==> src/rtl/ttt_game_ctrl.sv <==
// ttt_game_ctrl: tic-tac-toe game controller for an N x N board.
// O is the user (moves via move_valid/move_idx); X is an external
// combinational engine whose one-hot suggestion is captured in X_TURN.
// Square i of a board is bit i; bit N*N-1 is the top-left square (row-major,
// MSB first).
// Optional feature: define TTT_SCORE_EN to build the x/o/draw score
// counters; without it the score outputs are constant 0.
module ttt_game_ctrl #(
  parameter int N       = 3,
  parameter int SCORE_W = 8
) (
  input  logic                     clk,
  input  logic                     rst,
  input  logic                     start,
  input  logic                     o_first,
  input  logic                     move_valid,
  input  logic [$clog2(N*N)-1:0]   move_idx,
  output logic                     move_ready,
  input  logic [N*N-1:0]           eng_move,
  output logic [N*N-1:0]           xboard,
  output logic [N*N-1:0]           oboard,
  output logic                     illegal,
  output logic                     eng_fault,
  output logic                     game_over,
  output logic [1:0]               winner,
  output logic [SCORE_W-1:0]       x_score,
  output logic [SCORE_W-1:0]       o_score,
  output logic [SCORE_W-1:0]       draws
);

  localparam int SQ = N * N;
  localparam logic [SQ-1:0] ONE = SQ'(1);

  localparam logic [2:0] IDLE   = 3'd0;
  localparam logic [2:0] O_TURN = 3'd1;
  localparam logic [2:0] X_TURN = 3'd2;
  localparam logic [2:0] CHECK  = 3'd3;
  localparam logic [2:0] DONE   = 3'd4;

  localparam logic [1:0] W_NONE = 2'b00;
  localparam logic [1:0] W_X    = 2'b01;
  localparam logic [1:0] W_O    = 2'b10;
  localparam logic [1:0] W_DRAW = 2'b11;

  logic [2:0]    state_reg, state_next;
  logic [SQ-1:0] xboard_reg, xboard_next;
  logic [SQ-1:0] oboard_reg, oboard_next;
  logic [1:0]    winner_reg, winner_next;
  logic          illegal_reg, illegal_next;
  logic          eng_fault_reg, eng_fault_next;
  logic          last_x_reg, last_x_next;

  logic [SQ-1:0] occ, empty, empty_neg, low_empty;
  logic [SQ-1:0] move_onehot, eng_dec, x_pick;
  logic          move_legal, eng_ok;
  logic [SQ-1:0] chk_board;
  logic [N-1:0]  row_win, col_win, diag_bits, anti_bits;
  logic          line_win;

  // Square bookkeeping: occupancy, lowest empty square, move legality.
  always_comb begin
    occ         = xboard_reg | oboard_reg;
    empty       = ~occ;
    empty_neg   = ~empty + ONE;
    low_empty   = empty & empty_neg;
    // An out-of-range index shifts the bit out entirely, giving zero.
    move_onehot = ONE << move_idx;
    move_legal  = (move_onehot != '0) && ((move_onehot & occ) == '0);
    eng_dec     = eng_move - ONE;
    eng_ok      = (eng_move != '0) && ((eng_move & eng_dec) == '0) &&
                  ((eng_move & occ) == '0);
    x_pick      = eng_ok ? eng_move : low_empty;
  end

  // Line detection on the board of the player who just moved.
  assign chk_board = last_x_reg ? xboard_reg : oboard_reg;

  for (genvar gi = 0; gi < N; gi++) begin : g_line
    logic [N-1:0] row_bits;
    logic [N-1:0] col_bits;
    for (genvar gj = 0; gj < N; gj++) begin : g_cell
      assign row_bits[gj] = chk_board[gi*N + gj];
      assign col_bits[gj] = chk_board[gj*N + gi];
    end
    assign row_win[gi]   = &row_bits;
    assign col_win[gi]   = &col_bits;
    // Main diagonal runs top-left to bottom-right; anti-diagonal the other way.
    assign diag_bits[gi] = chk_board[gi*(N+1)];
    assign anti_bits[gi] = chk_board[(gi+1)*(N-1)];
  end

  assign line_win = (|row_win) | (|col_win) | (&diag_bits) | (&anti_bits);

  // Next-state and next-board computation for the game FSM.
  always_comb begin
    state_next     = state_reg;
    xboard_next    = xboard_reg;
    oboard_next    = oboard_reg;
    winner_next    = winner_reg;
    last_x_next    = last_x_reg;
    illegal_next   = 1'b0;
    eng_fault_next = 1'b0;
    case (state_reg)
      IDLE, DONE: begin
        if (start) begin
          xboard_next = '0;
          oboard_next = '0;
          winner_next = W_NONE;
          state_next  = o_first ? O_TURN : X_TURN;
        end
      end
      O_TURN: begin
        if (move_valid) begin
          if (move_legal) begin
            oboard_next = oboard_reg | move_onehot;
            last_x_next = 1'b0;
            state_next  = CHECK;
          end else begin
            illegal_next = 1'b1;
          end
        end
      end
      X_TURN: begin
        xboard_next    = xboard_reg | x_pick;
        eng_fault_next = ~eng_ok;
        last_x_next    = 1'b1;
        state_next     = CHECK;
      end
      CHECK: begin
        // A completed line wins even when it also fills the board.
        if (line_win) begin
          winner_next = last_x_reg ? W_X : W_O;
          state_next  = DONE;
        end else if (&occ) begin
          winner_next = W_DRAW;
          state_next  = DONE;
        end else begin
          state_next  = last_x_reg ? O_TURN : X_TURN;
        end
      end
      default: state_next = IDLE;
    endcase
  end

  // Game state registers.
  always_ff @(posedge clk or posedge rst) begin
    if (rst) begin
      state_reg     <= IDLE;
      xboard_reg    <= '0;
      oboard_reg    <= '0;
      winner_reg    <= W_NONE;
      illegal_reg   <= 1'b0;
      eng_fault_reg <= 1'b0;
      last_x_reg    <= 1'b0;
    end else begin
      state_reg     <= state_next;
      xboard_reg    <= xboard_next;
      oboard_reg    <= oboard_next;
      winner_reg    <= winner_next;
      illegal_reg   <= illegal_next;
      eng_fault_reg <= eng_fault_next;
      last_x_reg    <= last_x_next;
    end
  end

  assign xboard     = xboard_reg;
  assign oboard     = oboard_reg;
  assign winner     = winner_reg;
  assign illegal    = illegal_reg;
  assign eng_fault  = eng_fault_reg;
  assign move_ready = (state_reg == O_TURN);
  assign game_over  = (state_reg == DONE);

`ifdef TTT_SCORE_EN
  logic [SCORE_W-1:0] x_score_reg, o_score_reg, draws_reg;

  // Score one result on the CHECK->DONE transition; counters wrap.
  always_ff @(posedge clk or posedge rst) begin
    if (rst) begin
      x_score_reg <= '0;
      o_score_reg <= '0;
      draws_reg   <= '0;
    end else if (state_reg == CHECK && state_next == DONE) begin
      case (winner_next)
        W_X:     x_score_reg <= x_score_reg + SCORE_W'(1);
        W_O:     o_score_reg <= o_score_reg + SCORE_W'(1);
        W_DRAW:  draws_reg   <= draws_reg + SCORE_W'(1);
        default: ;
      endcase
    end
  end

  assign x_score = x_score_reg;
  assign o_score = o_score_reg;
  assign draws   = draws_reg;
`else
  assign x_score = '0;
  assign o_score = '0;
  assign draws   = '0;
`endif

endmodule

==> config.mk <==
export PLATFORM = asap7
export DESIGN_NAME = ttt_game_ctrl
export DESIGN_NICKNAME = d
export VERILOG_FILES = /design/src/rtl/ttt_game_ctrl.sv
export SDC_FILE = /design/constraint.sdc
export NUM_CORES = 1
export LEC_CHECK = 0
export ABC_AREA = 1
export BUFFER_PORTS_ARGS = -buffer_cell BUFx2_ASAP7_75t_R
export CAP_MARGIN = 20
export CORE_MARGIN = 1.2
export CORE_UTILIZATION = 54
export CORNER = TC
export CTS_CLUSTER_SIZE = 25
export DETAILED_ROUTE_END_ITERATION = 8
export PLACE_DENSITY = 0.8
export SLEW_MARGIN = 20
export SYNTH_ARGS = -nofsm -noshare
export SYNTH_HDL_FRONTEND = slang
export SYNTH_SLANG_ARGS = --single-unit
==> constraint.sdc <==
# times in ps, capacitances in fF
create_clock -name clk -period 820 [get_ports clk]
set_input_delay 123 -clock clk [delete_from_list [all_inputs] [get_ports clk]]
set_output_delay 123 -clock clk [all_outputs]
set_load 5 [all_outputs]
### After elaboration in Yosys (flattened, before gate mapping)

Index checks and enable logic that the tools add are counted.

* flip-flop bits (word level): 26
* bits of input ports: 18
* output and inout port bits: 48
* word-level logic and storage cells: 88

* $add $sub $neg: 2
* equal/unequal tests: 8
* shift-type cells: 1
* mux-type cells: 27
* bitwise logic cells: 13
* reduce and logical (&&, ||, !) cells: 30

Operator list (number)
* $mux 9: 5
* $and 9x9->9: 4
* $pmux 9 s2: 2
* $reduce_and 3->1: 11
* $logic_not 9->1: 3
* $or 9x9->9: 3
* $not 9->9: 2
* $reduce_bool 9->1: 2
* $mux 3: 5
* $mux 2: 6
* $pmux 3 s4: 1
* $add 9x1->9 const B: 1
* $reduce_and 9->1: 1
* $shl 1x4->9 const A: 1
* $sub 9x1->9 const B: 1
* $reduce_bool 2->1: 4
* $eq 3x2->1 const B: 2
* $mux 1: 6
* $reduce_or 3->1: 2
* $ne 2x2->1 const B: 2
* $pmux 2 s2: 1
* $reduce_and 4->1: 1
* $eq 3x1->1 const B: 1
* $eq 3x3->1 const B: 1
* other kinds (9): 13

### Longest topological paths before layout

Gate-level depths: netlist of the first run.

* depth in word-level cells: 8
* gate-level depth with buffers: 11
* mapped depth without buffers: 10

### Worst setup path after synthesis of the first run

No wires, ideal clock.

* kind: input to register
* start: input eng_move[5]
* end: register xboard_reg[1], in the netlist xboard[1]
* setup time: 21.0 ps
* data arrival time: 304.2 ps
* required time: 799.0 ps
* setup slack: 494.8 ps
* cell stages on the path: 10
* buffers on the path: 1
* cell sequence: INVx1 -> NAND2x2 -> NOR2x2 -> AND2x4 -> AOI21x1 -> NOR2x2 -> AOI21x1 -> BUFx12f -> NAND2x2 -> NAND2x2

* cells in the longest elaborated chain, start to end: 8

RTL lines
* from (decl): RTL line 19 `input logic [N*N-1:0] eng_move,`
* $sub 9x1->9: RTL line 69 `eng_dec = eng_move - ONE;`
* $and 9x9->9: RTL line 70 `eng_ok = (eng_move != '0) && ((eng_move & eng_dec) == '0) &&`
* $logic_not 9->1: RTL line 70
* $logic_and 1x1->1: RTL line 70
* $logic_and 1x1->1 (*): RTL line 70
* $mux 9 (*): RTL line 72 `x_pick = eng_ok ? eng_move : low_empty;`
* $or 9x9->9 (*): RTL line 124 `xboard_next = xboard_reg | x_pick;`
* $pmux 9 s2 (*): RTL line 103 `case (state_reg)`
* to (signal assigned): RTL line 157 `xboard_reg <= xboard_next;`
* to (decl): RTL line 46 `logic [SQ-1:0] xboard_reg, xboard_next;`

Mark *: on every way between the ends. The rest lies on a longest branch, timed or not.
A chain may end at the register's enable or synchronous reset.

### Worst setup path in the final report of the first run

* start: register oboard_reg[0], in the netlist oboard[0]
* end: register xboard_reg[8], in the netlist xboard[8]

* cells in the longest elaborated chain, start to end: 8

RTL lines
* from (decl): RTL line 47 `logic [SQ-1:0] oboard_reg, oboard_next;`
* from (signal assigned): RTL line 158 `oboard_reg <= oboard_next;`
* $or 9x9->9 (*): RTL line 62 `occ = xboard_reg | oboard_reg;`
* $not 9->9: RTL line 63 `empty = ~occ;`
* $not 9->9: RTL line 64 `empty_neg = ~empty + ONE;`
* $add 9x1->9: RTL line 64
* $and 9x9->9: RTL line 65 `low_empty = empty & empty_neg;`
* $mux 9 (*): RTL line 72
* $or 9x9->9 (*): RTL line 124
* $pmux 9 s2 (*): RTL line 103

Marked as above.

==> flow_summary.yaml, run 1 <==
detailed_routing:
  antenna_left: 0
  vias_per_cell: 6.07
  wl_per_cell_um: 1.63
  drt-pass1-iter-count: 3
  wl_m4_um: 72
  drt-m2-wl_um: 296
  drt_iter0_markers: 21
  vias: 2839
  route.detailed.drc: 0
  drt_wl_total_um: 765
  wl_m3_um: 361
die:
  coreArea_um2: 68.2
  pin_count: 66
  num_rows: 30
  dieWidth_um: 10.9
  initial_core_util_pct: 57.3
  dieArea_um2: 119
  die_h_um: 10.9
layout:
  drive_gt1_share_pct: 24.5
  area_delta_synth_final_pct: 12.3
  n_antenna_cell: 0
  nNetsFinal: 427
  fill_cells: 418
clock_tree:
  ctsResizeCount: 0
  cts_buffers: 3
  clock_latency_ps: 52
  postCtsSetupRepairBufs: 0
  htree_levels: 1
  cts_buffer_depth: 2
  cts_sinks: 26
  root_buffer: "BUFx2"
  path_clk_slew_ps: 46
  cts_hold_buf: 0
  cts_tree: "done"
sta:
  hold_violations: 0
  tightestPinTransition_ps: 224
  setup_viol: 0
  slew-limit-headroom_pct: 30.0
  final.setup.tns_ps: 0
  min_period_ps: 368
  fin_crit_sh_pct: 44.9
  clock-skew-final_ps: 5.63
  timing.fmax_mhz: 2710
  rsz0062_at_grt: "no"
  drv_slew: 0
  holdWs_ps: 53.3
min_path:
  hp-class: "register to register"
place:
  post-dp-hpwl_um: 646
  routabilityCongestion: 0.567
  io_buffers: 41
pwr:
  peakVddDrop_v: 0.000958
  power_density_nw_per_um2: 4500
  power.total_uw: 197
  p_leak_uw: 0.0317
synth:
  synth_area_leaders: "DFFASRHQNx1 25%, NAND2x1 15%, AOI21x1 8.1%"
  yosysSeqAreaShare_pct: 25.2
  synth_top_cell_by_area: "DFFASRHQNx1"
  yosysWarnings: 1
  synthDistinctLibCells: 29
  async_reset_ff_share_pct: 100
  synth-seq-cells: 26
  netlist_area_um2: 39.1
  synthCells: 343
  syn_avg_cell_area_um2: 0.114
  synth_top_area_share_pct: 25.2
  synth-main-ff-cell: "DFFASRHQNx1"
critical_path:
  crit_arrival_ps: 402
  cp-start-kind: "register"
  worstSetupPathType: "register to register"
  crit_path_end_kind: "register"
  cp_max_fo: 8
  cp_data_required_time_ps: 854
status:
  status: "finished clean"
global_routing:
  grt_pass1_vias: 2689
  grt_start_max_net_pins: 27
  grt_usage_pct: 8.02
  grt-ovfl-total: 0
  grt_pass1_wl_mm: 1.27
run:
  drv_cap: 0
-- critical path, stage by stage, from the launching register on --
cell and delay (ps):
DFFASRHQNx1 86, NAND2x1 43, NAND2x1 23, NAND2x1 19
NOR2x1 15, NAND2x1 22, NOR3x1 23, AOI21x1 75
NAND2x2 22, NAND2x2 17
-- cells in the final DEF, fill, tap and decap left out --
master / instances
AND2x4: 1
OAI22x1: 3
INVx1: 52
AND4x1: 2
NOR2x1: 30
NAND3x1: 9
AND2x2: 19
AOI21x1: 27
INVx3: 2
OA21x2: 4
DFFASRHQNx1: 26
NAND2x2: 17
AO21x1: 10
TIELOx1: 24
OR4x1: 1
OR2x2: 1
NOR2x2: 6
NAND2x1: 69
INVx2: 4
NOR3x1: 6
AND3x1: 11
OA211x2: 2
AOI22x1: 5
TIEHIx1: 26
OAI21x1: 7
BUFx2: 44
-- where the power goes --
| group | switching (µW) | leakage [µW] | total [µW] | internal, µW |
|---|---|---|---|---|
| clock | 11.6 | 0.000281 | 15.9 | 4.35 |
| sequential | 13.5 | 0.00393 | 53.6 | 40.1 |
| combinational | 87.3 | 0.0275 | 128 | 40.5 |
-- cell families (layout without fill, tap and decap cells) --
| kind of cell | count (synthesis) | count (layout) | share of synthesized area [%] |
|---|---|---|---|
| other | 2 | 50 | 0.224 |
| buffers and inverters | 85 | 102 | 12.5 |
| DFF | 26 | 26 | 25.2 |
| and+or+nand+nor | 172 | 172 | 45.0 |
| AOI/OAI and AO/OA | 58 | 58 | 17.0 |
-- layout make-up --
type	count	area (µm²)	area share (%)
clock buffer	3	0.219	0.498
inverter	57	2.58	5.88
clock inverter	1	0.0729	0.166
tie	50	2.19	4.98
timing repair buffer	41	2.99	6.81
multi-input combinational	230	24.2	55.2
sequential	26	9.86	22.5
tap	60	1.75	3.99
-- path summary, 6_finish.rpt --
path / start / end / slack (ps) / depth (start not counted)
max: oboard[0]$_DFFE_PP0P_ / xboard[8]$_DFFE_PP0P_ / 452 / 9
min: winner[1]$_DFFE_PP0P_ / winner[1]$_DFFE_PP0P_ / 53 / 1
max reg2reg: oboard[0]$_DFFE_PP0P_ / xboard[8]$_DFFE_PP0P_ / 452 / 9
min reg2reg: winner[1]$_DFFE_PP0P_ / winner[1]$_DFFE_PP0P_ / 53 / 1
max in group asynchronous: rst / eng_fault$_DFF_PP0_ / 659 / 2
min in group asynchronous: rst / winner[1]$_DFFE_PP0P_ / 118 / 2
-- synthesized netlist by cell type, types with 5 or more instances --
cell          n
NAND2x1      69
INVx1        52
NOR2x1       30
AOI21x1      27
DFFASRHQNx1  26
BUFx2        25
AND2x2       19
NAND2x2      17
AND3x1       11
AO21x1       10
NAND3x1       9
OAI21x1       7
NOR2x2        6
NOR3x1        6
AOI22x1       5
-- per-layer routing --
layer / part of all wire (%) / global-route usage, %
M6: 0 / 0
M2: 39 / 19.0
M3: 47 / 15.6
M7: 0 / 0
M5: 4.4 / 2.72
M4: 9.4 / 1.53
-- per-stage QoR --
step	setup slack [ps]	util, %	std cells	area [µm²]
final	452	64.3	468	43.9
after global routing	435	64.3	468	43.9
after CTS	453	64.3	468	43.9
after detailed placement	404	63.9	464	43.6
after global placement	410	63.9	464	43.6
after floorplan	495	-	391	41.2
Note: power is estimated with default switching activity, not from simulation.
==> inputs of run 2 (changes only) <==
==> constraint.sdc (replaced) <==
# times in ps, capacitances in fF
create_clock -name clk -period 385 [get_ports clk]
set_input_delay 57.75 -clock clk [delete_from_list [all_inputs] [get_ports clk]]
set_output_delay 57.75 -clock clk [all_outputs]
set_load 5 [all_outputs]
==> run 2 against run 1 <==
- sequential power rose by 100%
- worst setup slack got worse by 400 ps
- first-iteration DRC count grew 140%
- cell area increased by 1.2%
- flip-flop and latch count did not move
==> flow_summary.yaml, run 2 (synthesis gave the netlist of run 1 again) <==
critical_path:
  crit_path_end_kind: "register"
  cp_data_required_time_ps: 421
  worstSetupPathType: "register to register"
  crit_arrival_ps: 365
  worstSetupStartpoint: "oboard[0]$_DFFE_PP0P_"
  cp_max_fo: 8
  cp-start-kind: "register"
  reg2reg_from: "oboard[0]$_DFFE_PP0P_"
  reg2reg_depth: 10
place:
  routabilityCongestion: 0.573
  post-dp-hpwl_um: 665
  io_buffers: 41
  dp.cells: 469
pwr:
  peakVddDrop_v: 0.00216
  p_leak_uw: 0.0326
  power_density_nw_per_um2: 9780
  power.total_uw: 435
detailed_routing:
  route.detailed.drc: 0
  drt-pass1-iter-count: 4
  vias_per_cell: 5.88
  wl_per_cell_um: 1.64
  drt_wl_total_um: 774
  antenna_left: 0
  vias: 2780
  drt_iter0_markers: 51
clock_tree:
  root_buffer: "BUFx2"
  cts_buffers: 3
  cts_hold_buf: 0
  htree_levels: 1
  cts_buffer_depth: 2
  postCtsSetupRepairBufs: 0
  cts_tree: "done"
  clock_latency_ps: 51
  cts_sinks: 26
  ctsResizeCount: 0
  path_clk_slew_ps: 44
layout:
  multiInputGateArea_um2: 24.2
  n_antenna_cell: 0
  ff_latch_area_um2: 9.86
  final_common_cell: "NAND2x1"
  final_cells: 473
  drive_gt1_share_pct: 25.4
  area_delta_synth_final_pct: 13.7
  nNetsFinal: 432
  fill_cells: 413
  utilization_pct: 65.1
  layout_common_cells: "69 x NAND2x1, 52 x INVx1, 44 x BUFx2, 30 x NOR2x1, 27 x AOI21x1"
sta:
  slew-limit-headroom_pct: 28.7
  clock-skew-final_ps: 5.24
  final.setup.tns_ps: 0
  timing.fmax_mhz: 3030
  min_period_ps: 330
  hold_violations: 0
  tightestPinTransition_ps: 228
  fin_crit_sh_pct: 85.6
  drv_slew: 0
  holdWs_ps: 25.5
  rsz0062_at_grt: "no"
  setup_viol: 0
run:
  drv_cap: 0
die:
  dieWidth_um: 10.9
  dieArea_um2: 119
  initial_core_util_pct: 57.3
  coreArea_um2: 68.2
  die_h_um: 10.9
  num_rows: 30
  pin_count: 66
min_path:
  hold_start: "start"
  hold_depth: 3
  hp-class: "input pin to register"
status:
  status: "finished clean"
global_routing:
  grt_usage_pct: 8.04
  grt_start_max_net_pins: 27
  grt_pass1_vias: 2649
  grtUsagem4_pct: 1.80
  grt_use_m2_pct: 19.1
  top_usage_layer: "M2"
  grt-ovfl-total: 0
  grt_pass1_wl_mm: 1.26
  grt_use_m3_pct: 15.6
## run 2: power breakdown
group          switching, µW  internal [µW]  total, µW  leakage [µW]
combinational            194           92.6        287        0.0282
sequential              21.9           85.4        107       0.00393
clock                   23.9           16.8       40.7      0.000443
## run 2: cell type report
| class | instances | area share, % |
|---|---|---|
| tie cells | 50 | 4.92 |
| multi-input cells | 230 | 54.5 |
| flip-flops and latches | 26 | 22.2 |
| clock buffers | 4 | 0.886 |
| repair buffers | 46 | 7.71 |
| well taps | 60 | 3.94 |
| inverters | 57 | 5.81 |
## run 2: metal layers
| metal | part of all wire (%) | wire, µm | up-vias |
|---|---|---|---|
| M4 | 9.6 | 74 | 34 |
| M2 | 39 | 303 | 1454 |
| M3 | 47 | 363 | 161 |
| M7 | 0 | 0 | - |
| M6 | 0 | 0 | 0 |
| M1 | - | - | 1131 |
| M5 | 4.3 | 33 | 0 |
## run 2: worst max-delay path, stage by stage (launching register included)
cell	delay, ps
DFFASRHQNx1	85
NAND2x1	40
NAND2x1	23
NAND2x1	19
NOR2x1	15
NAND2x1	22
NOR3x1	22
AOI21x1	14
BUFx3	40
NAND2x2	16
NAND2x2	14
## run 2: path summary, 6_finish.rpt
kind / end / slack (ps)
max reg2reg: xboard[7]$_DFFE_PP0P_ / 55
max in group asynchronous: xboard[7]$_DFFE_PP0P_ / 288
min in group asynchronous: winner[1]$_DFFE_PP0P_ / 53
min reg2reg: winner[1]$_DFFE_PP0P_ / 54
min: state_reg[0]$_DFFE_PP0P_ / 25
max: xboard[7]$_DFFE_PP0P_ / 55
## run 2: per-stage QoR
| step | area, µm² | worst slack, ps |
|---|---|---|
| 4_1_cts | 44.4 | 56.9 |
| 3_5_place_dp | 44.0 | 63.7 |
| 5_1_grt | 44.4 | 41.8 |
| 6_report | 44.4 | 55.4 |
| 2_1_floorplan | 41.2 | 93.4 |
| 3_3_place_gp | 44.0 | 70.9 |
==> inputs of run 3 (changes only) <==
--- a/config.mk
+++ b/config.mk
@@ -7,13 +7,14 @@
 export LEC_CHECK = 0
 export ABC_AREA = 1
 export BUFFER_PORTS_ARGS = -buffer_cell BUFx2_ASAP7_75t_R
-export CAP_MARGIN = 20
+export CORE_ASPECT_RATIO = 0.75
 export CORE_MARGIN = 1.2
 export CORE_UTILIZATION = 54
 export CORNER = TC
 export CTS_CLUSTER_SIZE = 25
 export DETAILED_ROUTE_END_ITERATION = 8
 export PLACE_DENSITY = 0.8
+export SKIP_CTS_REPAIR_TIMING = 1
 export SLEW_MARGIN = 20
 export SYNTH_ARGS = -nofsm -noshare
 export SYNTH_HDL_FRONTEND = slang
==> run 3 against run 2 <==
- critical path depth is the same
- non-clock buffer count up 1
- die area rose by 0.36%
- core utilization shrank 0.55 points
- power is 0.80% lower
- clock skew rose by 0.51 ps
- wire length is 7.8% higher
- register-to-register slack worse by 14 ps
- worst setup slack worse by 14 ps
- critical endpoint is now xboard[8]$_DFFE_PP0P_
==> flow_summary.yaml, run 3 (synthesis gave the netlist of run 1 again) <==
pwr:
  power_density_nw_per_um2: 9730
  peakVddDrop_v: 0.00300
  power.total_uw: 431
  p_leak_uw: 0.0327
critical_path:
  reg2reg_from: "oboard[0]$_DFFE_PP0P_"
  r2r_slack_ps: 41
  crit_path_end_kind: "register"
  crit_arrival_ps: 380
  cp_data_required_time_ps: 422
  reg2reg_to: "xboard[8]$_DFFE_PP0P_"
  cp_max_fo: 8
  cp-start-kind: "register"
  reg2reg_depth: 10
  worstSetupPathType: "register to register"
global_routing:
  grt_pass1_wl_mm: 1.34
  grt_start_max_net_pins: 27
  grt-ovfl-total: 0
  grt_pass1_vias: 2723
  grt_usage_pct: 8.58
detailed_routing:
  drt-m2-wl_um: 310
  route.detailed.drc: 0
  drt-pass1-iter-count: 3
  antenna_left: 0
  vias_per_cell: 6.36
  wl_m3_um: 373
  vias: 2964
  wl_m4_um: 111
  drt_wl_total_um: 834
  drt_iter0_markers: 68
  wl_per_cell_um: 1.79
layout:
  drive_gt1_share_pct: 25.6
  layout_common_cells: "69 x NAND2x1, 52 x INVx1, 44 x BUFx2, 30 x NOR2x1, 27 x AOI21x1"
  fill_cells: 396
  nNetsFinal: 433
  final_common_cell: "NAND2x1"
  area_delta_synth_final_pct: 13.4
  n_antenna_cell: 0
clock_tree:
  path_clk_slew_ps: 47
  cts_tree: "done"
  cts_buffer_depth: 2
  clock_latency_ps: 53
  cts_buffers: 3
  htree_levels: 1
  root_buffer: "BUFx2"
  cts_sinks: 26
sta:
  rsz0062_at_grt: "no"
  final.setup.tns_ps: 0
  hold_violations: 0
  drv_slew: 0
  min_period_ps: 344
  timing.fmax_mhz: 2910
  tightestPinTransition_ps: 146
  clock-skew-final_ps: 5.76
  slew-limit-headroom_pct: 54.4
  fin_crit_sh_pct: 89.3
  setup_viol: 0
die:
  coreArea_um2: 68.6
  pin_count: 66
  num_rows: 26
  die_h_um: 9.77
  dieArea_um2: 119
  initial_core_util_pct: 56.9
  dieWidth_um: 12.2
place:
  io_buffers: 41
  post-dp-hpwl_um: 695
  routabilityCongestion: 0.586
status:
  status: "finished clean"
run:
  drv_cap: 0
min_path:
  hp-class: "input pin to asynchronous set/reset pin"
-- run 3: changes by cell type in the layout (fill, tap and decap cells not counted), sizes merged --
cell	change
INV	+1
-- run 3: layout make-up --
class                      instances  area [µm²]  area share, %
sequential                        26        9.86           22.3
tap                               52        1.52           3.42
tie                               50        2.19           4.94
clock inverter                     1      0.0729          0.165
multi-input combinational        230        24.2           54.7
timing repair buffer              47        3.63           8.20
inverter                          57        2.58           5.83
clock buffer                       3       0.219          0.494
-- run 3: worst max-delay path, cell delays in order (launching register included) --
cell and delay [ps]:
DFFASRHQNx1 87, NAND2x1 44, NAND2x1 24, NAND2x1 20, NOR2x1 15, NAND2x1 22
NOR3x1 22, AOI21x1 16, BUFx3 40, NAND2x2 16, NAND2x2 14
-- run 3: per-stage QoR --
step	util, %	area [µm²]	worst slack, ps	hold slack [ps]	instances
after floorplan	-	41.2	93.4	54.8	391
after global placement	63.7	43.7	63.6	56.5	460
after detailed placement	63.7	43.7	55.4	56.8	460
after CTS	64.1	44.0	47.8	21.8	464
after global routing	64.6	44.3	33.6	12.8	466
final	64.6	44.3	41.4	13.2	466
-- run 3: how the worst max path moves through the flow --
stage	startpoint	to	slack (ps)	cells after the start
after CTS	oboard[0]$_DFFE_PP0P_	xboard[8]$_DFFE_PP0P_	48	10
after detailed placement	oboard[0]$_DFFE_PP0P_	xboard[3]$_DFFE_PP0P_	55	10
after global placement	oboard[0]$_DFFE_PP0P_	xboard[7]$_DFFE_PP0P_	64	10
after global routing	oboard[0]$_DFFE_PP0P_	xboard[8]$_DFFE_PP0P_	34	10
final	oboard[0]$_DFFE_PP0P_	xboard[8]$_DFFE_PP0P_	41	10
after floorplan	oboard[0]$_DFFE_PP0P_	winner[0]$_DFFE_PP0P_	93	10
-- run 3: per-layer routing --
metal,GRT usage (%),share of wire (%)
M7,0,0
M3,16.1,45
M6,0,0
M4,2.21,13
M5,2.16,4.6
M2,21.2,37
-- run 3: report_power, final --
| group | internal (µW) | switching, µW | leakage, µW |
|---|---|---|---|
| logic | 91.7 | 197 | 0.0284 |
| registers | 85.4 | 22.0 | 0.00393 |
| clock network | 9.26 | 25.3 | 0.000281 |
